**src/rtl/mseq_gen.sv**
```systemverilog
// mseq_gen: parametrised maximal-length sequence generator.
//   Fibonacci LFSR with programmable taps. A clock-enable divider sets the
//   step rate. Seeds can be loaded at run time, and an all-zero state is
//   replaced by SEED. The block also produces a period sync pulse and
//   assembles the serial bits into parallel words.
// Ports:
//   CLK_50MHZ  in   system clock, rising edge
//   RST_N      in   asynchronous active-low reset
//   en         in   run enable; low freezes divider, LFSR and counters
//   load       in   one-cycle seed load strobe
//   seed_in    in   seed captured on load (zero is replaced by SEED)
//   out_fun    out  serial sequence bit, state MSB
//   data       out  last DATA_W emitted bits, oldest at MSB
//   data_valid out  one-cycle pulse when data holds a fresh word
//   sync       out  one-cycle pulse when the LFSR is back at its period start
//   lockup     out  sticky: a zero seed or zero state was replaced by SEED
module mseq_gen #(
  parameter int unsigned       LFSR_W = 5,
  parameter logic [LFSR_W-1:0] TAPS   = 5'b10100,
  parameter logic [LFSR_W-1:0] SEED   = 5'b00001,
  parameter int unsigned       DIV    = 1,
  parameter int unsigned       DATA_W = 8
) (
  input  logic              CLK_50MHZ,
  input  logic              RST_N,
  input  logic              en,
  input  logic              load,
  input  logic [LFSR_W-1:0] seed_in,
  output logic              out_fun,
  output logic [DATA_W-1:0] data,
  output logic              data_valid,
  output logic              sync,
  output logic              lockup
);

  localparam int unsigned DIV_CW = 16;
  localparam int unsigned BIT_CW = $clog2(DATA_W + 1);

  localparam logic [DIV_CW-1:0] DIV_LAST = DIV_CW'(DIV - 1);
  localparam logic [BIT_CW-1:0] BIT_LAST = BIT_CW'(DATA_W - 1);
  // Last step index of a period, 2^LFSR_W-2, built without overflowing at 32 bits.
  localparam logic [LFSR_W-1:0] PER_LAST = {{(LFSR_W - 1){1'b1}}, 1'b0};

  logic [LFSR_W-1:0] state, state_nxt;
  logic [DIV_CW-1:0] div_cnt, div_nxt;
  logic [LFSR_W-1:0] per_cnt, per_nxt;
  logic [BIT_CW-1:0] bit_cnt, bit_nxt;
  logic [DATA_W-1:0] data_nxt;
  logic              dv_nxt;
  logic              sync_nxt;
  logic              lockup_nxt;
  logic              tick_c;
  logic              fb_c;

  // Divider tick and Fibonacci feedback.
  assign tick_c  = en && (div_cnt == DIV_LAST);
  assign fb_c    = ^(state & TAPS);
  assign out_fun = state[LFSR_W-1];

  // Next-state logic: load beats lockup recovery, which beats a normal step.
  always_comb begin
    state_nxt  = state;
    div_nxt    = div_cnt;
    per_nxt    = per_cnt;
    bit_nxt    = bit_cnt;
    data_nxt   = data;
    dv_nxt     = 1'b0;
    sync_nxt   = 1'b0;
    lockup_nxt = lockup;

    if (load) begin
      div_nxt = '0;
      per_nxt = '0;
      bit_nxt = '0;
      if (seed_in == '0) begin
        state_nxt  = SEED;
        lockup_nxt = 1'b1;
      end else begin
        state_nxt  = seed_in;
        lockup_nxt = 1'b0;
      end
    end else if (state == '0) begin
      // An all-zero state cannot be reached normally; recover to SEED.
      state_nxt  = SEED;
      lockup_nxt = 1'b1;
    end else if (en) begin
      if (tick_c) begin
        div_nxt   = '0;
        state_nxt = {state[LFSR_W-2:0], fb_c};
        // The emitted bit is the pre-step serial output.
        data_nxt  = {data[DATA_W-2:0], state[LFSR_W-1]};

        if (bit_cnt == BIT_LAST) begin
          bit_nxt = '0;
          dv_nxt  = 1'b1;
        end else begin
          bit_nxt = bit_cnt + BIT_CW'(1);
        end

        if (per_cnt == PER_LAST) begin
          per_nxt  = '0;
          sync_nxt = 1'b1;
        end else begin
          per_nxt = per_cnt + LFSR_W'(1);
        end
      end else begin
        div_nxt = div_cnt + DIV_CW'(1);
      end
    end
  end

  // State registers.
  always_ff @(posedge CLK_50MHZ or negedge RST_N) begin
    if (!RST_N) begin
      state      <= SEED;
      div_cnt    <= '0;
      per_cnt    <= '0;
      bit_cnt    <= '0;
      data       <= '0;
      data_valid <= 1'b0;
      sync       <= 1'b0;
      lockup     <= 1'b0;
    end else begin
      state      <= state_nxt;
      div_cnt    <= div_nxt;
      per_cnt    <= per_nxt;
      bit_cnt    <= bit_nxt;
      data       <= data_nxt;
      data_valid <= dv_nxt;
      sync       <= sync_nxt;
      lockup     <= lockup_nxt;
    end
  end

endmodule

```
**config.mk**
```make
export PLATFORM = ihp-sg13g2
export DESIGN_NAME = mseq_gen
export DESIGN_NICKNAME = d
export VERILOG_FILES = /design/src/rtl/mseq_gen.sv
export SDC_FILE = /design/constraint.sdc
export NUM_CORES = 1
export LEC_CHECK = 0
export ABC_AREA = 0
export BUFFER_PORTS_ARGS = -buffer_cell sg13g2_buf_1
export CELL_PAD_IN_SITES_DETAIL_PLACEMENT = 2
export CELL_PAD_IN_SITES_GLOBAL_PLACEMENT = 2
export CORE_MARGIN = 25
export CORE_UTILIZATION = 25
export DETAILED_ROUTE_END_ITERATION = 12
export PLACE_DENSITY_LB_ADDON = 0.1
export SLEW_MARGIN = 20
export SYNTH_ARGS = -nofsm -noshare
export SYNTH_HDL_FRONTEND = slang
export SYNTH_SLANG_ARGS = --single-unit
```
**constraint.sdc**
```tcl
create_clock -name CLK_50MHZ -period 2.5 [get_ports CLK_50MHZ]
set_input_delay 0.5 -clock CLK_50MHZ [delete_from_list [all_inputs] [get_ports CLK_50MHZ]]
set_output_delay 0.5 -clock CLK_50MHZ [all_outputs]
set_load 0.005 [all_outputs]
```
* Yosys cells after proc, flatten, opt, wreduce, memory -nomap -nowiden
Index checks and enable logic that the tools add are counted.
Cells by class: add/subtract/negate cells 3, equal/unequal tests 3, mux-type cells 32, bitwise logic cells 2, reductions and logical operators 14
Operators with widths (count):
- 2-to-1 mux 16 bit | 4
- 2-to-1 mux 5 bit | 10
- 2-to-1 mux 4 bit | 5
- adder 16 x 1 -> 16 bit (second input constant) | 1
- zero test 16 bit | 1
- 2-to-1 mux 1 bit | 13
- zero test 5 bit | 2
- nonzero test 2 bit | 3
- nonzero test 3 bit | 2
- adder 5 x 1 -> 5 bit (second input constant) | 1
- == test 5 bit (second input constant) | 1
- XOR reduction 5 bit | 1
- adder 4 x 1 -> 4 bit (second input constant) | 1
- == test 4 x 3 -> 1 bit (second input constant) | 1
- AND reduction 2 bit | 2
- AND reduction 4 bit | 1
- AND reduction 3 bit | 1
- != test 2 bit (second input constant) | 1
- inverter 1 bit | 2
- logical AND 1 bit | 1
Storage, ports and cells: register bits after elaboration 41, input port bits 9, output and inout bits 12, logic and storage cells 62

* Logic depth before layout (Yosys ltp)
Gate-level depths: netlist of the first run.
depth in word-level cells 6, mapped depth 6, gate-level depth less buffers 5

* Worst setup path after synthesis of the first run
Ideal clock, no wire load.
path type input to register, start point in en, end point reg per_cnt[3], library setup time 0.134 ns, arrival 1.124 ns, data required time 2.366 ns, path slack 1.241 ns, cell stages on the path 4, path buffers 0, cells stage by stage nand4_1 > nor3_2 > a21oi_1 > nor4_2
Between the ends: cells in the longest elaborated chain, start to end 3, elaborated cells between the ends (all ways) 4, classes of those cells 4 x reduce/logical
RTL lines:
- start, declared | line 26 | input logic en,
- logical AND 1 bit | line 56 | assign tick_c = en && (div_cnt == DIV_LAST);
- nonzero test 2 bit (no source line)
- AND reduction 3 bit (no source line) (*)
- end signal, assigned | line 126 | per_cnt <= per_nxt;
- end, declared | line 46 | logic [LFSR_W-1:0] per_cnt, per_nxt;
Every way passes the cells marked *; elsewhere a longest branch is shown, timed or not. A chain may end at the register's enable or synchronous reset.

* Worst setup path in the final report of the first run
start point in en, end point reg div_cnt[9]
Between the ends: cells in the longest elaborated chain, start to end 5, elaborated cells between the ends (all ways) 7, classes of those cells 4 x mux; 3 x reduce/logical
RTL lines:
- logical AND 1 bit | line 56
- 2-to-1 mux 16 bit | line 87 | if (tick_c) begin
- 2-to-1 mux 16 bit | line 86 | end else if (en) begin
- 2-to-1 mux 16 bit | line 82 | end else if (state == '0) begin
- 2-to-1 mux 16 bit | line 71 | if (load) begin
- end signal, assigned | line 125 | div_cnt <= div_nxt;
- end, declared | line 45 | logic [DIV_CW-1:0] div_cnt, div_nxt;
Several ways; a longest one is shown, not always the timed one. The select of a mux whose other input is x is not followed.

==> metrics, run 1 <==
status=finished, final reports clean; CP Launch Type=input port; largest net degree at the start of global routing=9; Area Growth Syn to Fin=9.03%; Core ar.=between 0.01 and 0.015 mm²; fin crit share=a little under three fifths; IR drop worst, VDD=approximately 2.2 mV; Net Sw Frac=around a fifth; Routed Antenna Nets=0; worst slew pin tran=about 330 ps; Well Taps=0; vias per cell=6.53; WHS Path Cells=1; first-pass GRT wire length=roughly 12000 µm; Hold Path Origin=bit_cnt[3]; Worst Path Arrival=1500 ps; # rows=31; Residual DRC=0; Crit Path Class=input port to register; max-slew violations=0; Final min period=1390 ps; fin nets=between 200 and 250; drt initial violations=85; Post-CTS Hold Fix Bufs=0; pwr/cell area=between 300 and 400 mW/mm²; Initial Util=between 20% and 30%; RSZ-0062 raised after global routing=no; r2r endpoint=per_cnt[4]; gr usage total=3.65%; Die ar.=around 0.029 mm²; chip width=between 150 and 200 µm; Post-Layout Cell Count=roughly 240; routed wl Metal4=approximately 57 µm; mapped cell area=between 0.003 and 0.004 mm²; Setup TNS=0 ps; WL/cell=slightly above 30 µm; FF-to-FF path depth=6; worst hold path class=register to register; Clock Tree Root=buf_4; clk_skew=4.67 ps; total congestion overflow=0; synth warn=1; Filler Cells Inserted=around 1000; most frequent cells in the layout=41 x dfrbpq_1, 31 x buf_1, 20 x nor2_1; number of CTS-inserted buffers=9; Pint=1.22 mW; crit end category=register; vias after detailed routing=between 1500 and 2000; endpoints failing setup=0; distinct cell type count after synthesis=32; Post-CTS Resized=0; FMAX=720 MHz; Gate Count Post-Synth=approximately 200; Die Ht=about 170 µm; Pleak=~640 nW; vias in the first global route=about 1700; DP Wirelength=approximately 5500 µm; Critical Path RT=2610 ps; GP Congestion=approximately 0.50; WL final=7250 µm; most common cell after layout, fill and taps aside=dfrbpq_1; # Max-Cap Violations=0; logic gate share of total power=a little over a tenth; Fin. Hold Viols=0; routed length on Metal2=~4000 µm; clk slew on worst S/H paths=approximately 50 ps; CP max FO=8; Metal3 Wirelength=~3100 µm; syn avg cell area=roughly 19 µm²; pins over their fanout limit=0; syn nets=between 200 and 250; TritonCTS clock tree=done; Cell Count Post-Placement=approximately 220; fraction of layout cells with a size suffix above 1=about 8.5%; register area share after synthesis=between 50% and 60%; H-tree depth=3; Net Sw Power=between 200 and 300 µW; Setup Buffers After CTS=0; Yosys reg bits=just over 40; R2R setup slack=1120 ps; initial antenna violation count=0; Hold EP=data_valid; port bufs=20; Seq pwr share=roughly 69%; Tot Pwr=1.51 mW; clock group share of total power=between 20% and 30%; RR Startpoint=div_cnt[6]; Sink Count=41; Clock Latency Late Sink=approximately 230 ps; diode count=0; # IOs=21; clock buffer depth=2; drt pass-1 iters=4; Rel. slew slack=a little under 90%
==> flip-flops by register name (all words and copies together) (netlist names) <==
name and flops:
div_cnt 16, sync 1, data_valid 1, bit_cnt 4, lockup 1, per_cnt 5
state 5, data 8
==> power by group through the flow <==
| stage | sequential, mW | clock, mW | combinational [mW] |
|---|---|---|---|
| 2_1_floorplan | 1.04 | 0 | 0.0951 |
| 4_1_cts | 1.04 | 0.320 | 0.174 |
| 6_report | 1.04 | 0.305 | 0.166 |
| 3_3_place_gp | 1.05 | 0 | 0.168 |
| 3_5_place_dp | 1.05 | 0 | 0.173 |
| 5_1_grt | 1.05 | 0.350 | 0.189 |
==> cell families after synthesis <==
kind of cell	count (synthesis)	share of synthesized area, %
compound gates	17	4.32
xor+xnor	16	6.28
flops	41	54.3
mux	16	7.85
buf+inv	15	2.80
simple gates	90	24.4
==> per-stage QoR <==
step | hold slack (ps) | utilization, % | area (µm²) | setup slack, ps
finish | 272 | 28.4 | 4030 | 1110
global route | 282 | 28.4 | 4030 | 935
CTS | 274 | 28.4 | 4030 | 1080
detailed placement | 258 | 27.2 | 3860 | 857
global placement | 250 | 27.2 | 3860 | 972
floorplan | 236 | - | 3700 | 1240
==> critical path: stages <==
cell     delay (ps)
buf_1           100
inv_1            50
a21oi_1         270
buf_1           240
nand4_1         170
xor2_1          130
nor2_1           60
==> worst max path at each step <==
stage	from	slack, ps	end
2_1_floorplan	en	1240	per_cnt[3]
6_report	en	1110	div_cnt[9]
5_1_grt	div_cnt[6]	930	per_cnt[4]
4_1_cts	div_cnt[6]	1080	per_cnt[4]
3_5_place_dp	en	860	div_cnt[9]
3_3_place_gp	en	970	div_cnt[15]
==> synthesized netlist by cell type <==
master / number / area (µm²)
xnor2_1: 4 / 58.1
buf_4: 1 / 14.5
and3_1: 1 / 12.7
mux2_1: 16 / 290
inv_1: 8 / 43.5
nand2_1: 8 / 58.1
nor3_1: 5 / 45.4
nor4_2: 4 / 87.1
dfrbpq_1: 41 / 2010
nand2b_1: 3 / 27.2
a21o_1: 1 / 12.7
o21ai_1: 7 / 63.5
nor2b_1: 3 / 27.2
nand3_1: 11 / 99.8
a21oi_1: 8 / 72.6
and3_2: 1 / 12.7
or2_1: 2 / 18.1
nor2_2: 2 / 21.8
buf_1: 5 / 36.3
nor4_1: 7 / 76.2
or3_1: 2 / 25.4
buf_2: 1 / 9.07
and2_1: 5 / 45.4
xor2_1: 12 / 174
and4_1: 3 / 43.5
and4_2: 1 / 16.3
nand4_1: 7 / 76.2
nand3b_1: 2 / 25.4
nor3_2: 1 / 16.3
nand2_2: 2 / 21.8
a22oi_1: 1 / 10.8
nor2_1: 20 / 145
==> metal layers <==
| metal | part of all wire (%) | global-route usage [%] |
|---|---|---|
| Metal3 | 43 | 5.69 |
| Metal2 | 56 | 9.32 |
| Metal5 | 0 | 0 |
| Metal4 | 0.79 | 0 |
==> final cells by class <==
cell class / instances / area, µm² / area share [%]
multi-input cells: 139 / 1580 / 39.3
repair buffers: 31 / 225 / 5.58
inverters: 8 / 43.5 / 1.08
clock inverters: 7 / 38.1 / 0.946
flip-flops and latches: 41 / 2010 / 49.8
clock buffers: 9 / 131 / 3.24
No activity file was read; power rests on OpenSTA's default activity.
==> run 2, diff against run 1 <==
- clock period: 2.5 -> 1.3 ns (I/O delays scaled with it)
==> metrics, run 2 (synthesis gave the netlist of run 1 again) <==
status=finished, final reports clean; initial antenna violation count=0 (unchanged); drt pass-1 iters=4 (unchanged); chip width=172 µm (unchanged); top sig layer=Metal4; GP Congestion=0.495 (-0.66%); clock buffer depth=2 (unchanged); # Max-Cap Violations=0 (unchanged); Residual DRC=0 (unchanged); WL/cell=28.8 µm (-6.5%); Initial Util=26.1% (unchanged); pins over their fanout limit=0 (unchanged); port bufs=20 (unchanged); biggest regs=div_cnt (16), data (8); Worst Path Arrival=1350 ps (-150 ps); crit end category=register; vias after detailed routing=1604 (+4.6%); # rows=31 (unchanged); Rel. slew slack=91.4% (+4.4 points); Area Growth Syn to Fin=19.4%; worst slew pin tran=216 ps (-112 ps); Core ar.=0.0142 mm² (unchanged); Final Util=31.1% (+2.7 points); routed length on Metal2=4490 µm (+11%); Clock Tree Root=buf_4; TritonCTS clock tree=done; FMAX=approximately 800 MHz; CP max FO=3 (-5); most frequent cells in the layout=59 x buf_1, 41 x dfrbpq_1, 20 x nor2_1; drt initial violations=69 (-19%); Die Ht=172 µm (unchanged); Die ar.=0.0294 mm² (unchanged); Setup WS pre-CTS=-60.9 ps (-918 ps); max reg flops=16 (unchanged); first-pass GRT wire length=12400 µm (+5.2%); Metal3 Wirelength=3330 µm (+5.8%); number of CTS-inserted buffers=9 (unchanged); Tot Pwr=2.94 mW (+95%); Fin. Hold Viols=0 (unchanged); most common cell after layout, fill and taps aside=buf_1; Critical Path RT=1410 ps (-1200 ps); WL final=7880 µm (+8.6%); pwr/cell area=666 mW/mm² (+78%); diode count=0 (unchanged); Final min period=approximately 1200 ps; Sink Count=41 (unchanged); CP Launch Type=register; fin nets=277 (+16%); setup ws final=52.7 ps (-1060 ps); Crit Path Class=register to register; # IOs=21 (unchanged); endpoints failing setup=0 (unchanged); fraction of layout cells with a size suffix above 1=13.9% (+5.4 points); total congestion overflow=0 (unchanged); Well Taps=0 (unchanged); Pleak=620 nW (-3.3%); fin crit share=95.9%; Routed Antenna Nets=0 (unchanged); H-tree depth=3 (unchanged); Post-CTS Hold Fix Bufs=0 (unchanged); DP Wirelength=6250 µm (+13%); vias in the first global route=1823 (+5.0%); clk slew on worst S/H paths=40 ps (about the same); gr usage total=3.85% (+0.19 points); IR drop worst, VDD=7.06 mV (+210%); max-slew violations=0 (unchanged); most flop-heavy register=div_cnt; routed wl Metal4=60 µm (+5.3%); vias per cell=5.88 (-10%); Clock Latency Late Sink=230 ps (about the same); clk_skew=5.24 ps (+0.570 ps); worst hold path class=input port to register; largest net degree at the start of global routing=9 (unchanged)
==> run 2: cell count changes in the layout (fill, tap and decap cells not counted), sizes merged <==
| cell | previous run | this run |
|---|---|---|
| buf | 40 | 78 |
==> run 2: routing by layer <==
| metal | GRT usage [%] | up-vias |
|---|---|---|
| Metal1 | - | 873 |
| Metal2 | 9.81 | 718 |
| Metal3 | 5.99 | 13 |
| Metal4 | 0 | 0 |
| Metal5 | 0 | - |
==> run 2: what timing repair did <==
| action | CTS | global route |
|---|---|---|
| pin swaps | 1 | 5 |
| resized for setup | 1 | 11 |
| setup buffers | 2 | 3 |
| endpoints found under the setup margin | 6 | 25 |
==> run 2: final timing paths <==
path	from	end	slack, ps	cells after the start
worst max-delay path	div_cnt[9]	div_cnt[13]	50	7
worst min-delay path	seed_in[4]	state[4]	240	2
worst max register to register	div_cnt[9]	div_cnt[13]	50	7
worst min register to register	bit_cnt[3]	data_valid	270	1
max in group asynchronous	RST_N	state[1]	610	3
min in group asynchronous	RST_N	div_cnt[7]	360	1
==> run 2: layout make-up <==
class                      instances  area [µm²]
multi-input combinational        139        1650
fill                             993        9760
clock inverter                     7        38.1
timing repair buffer              69         544
inverter                           8        43.5
clock buffer                       9         131
sequential                        41        2010
==> run 2: worst max-delay path, stage by stage, from the launching register on <==
cell and delay (ps):
dfrbpq_1 220, buf_1 120, and4_2 220, and3_1 140
nand4_1 170, buf_1 120, xnor2_1 100, nor2_1 60
==> run 2: report_power, final <==
part           switching [mW]  internal (mW)
registers              0.0804           1.92
logic                   0.175          0.190
clock network           0.307          0.271
total                   0.563           2.38
==> run 2: per-stage QoR <==
stage / TNS [ps] / cell area (µm²) / hold WS (ps) / instances
3_5_place_dp: -320 / 4130 / 258 / 252
3_3_place_gp: -13.0 / 4130 / 248 / 252
6_report: 0 / 4410 / 237 / 273
4_1_cts: 0 / 4320 / 223 / 270
5_1_grt: -37.9 / 4410 / 207 / 273
2_1_floorplan: 0 / 3700 / 236 / 195
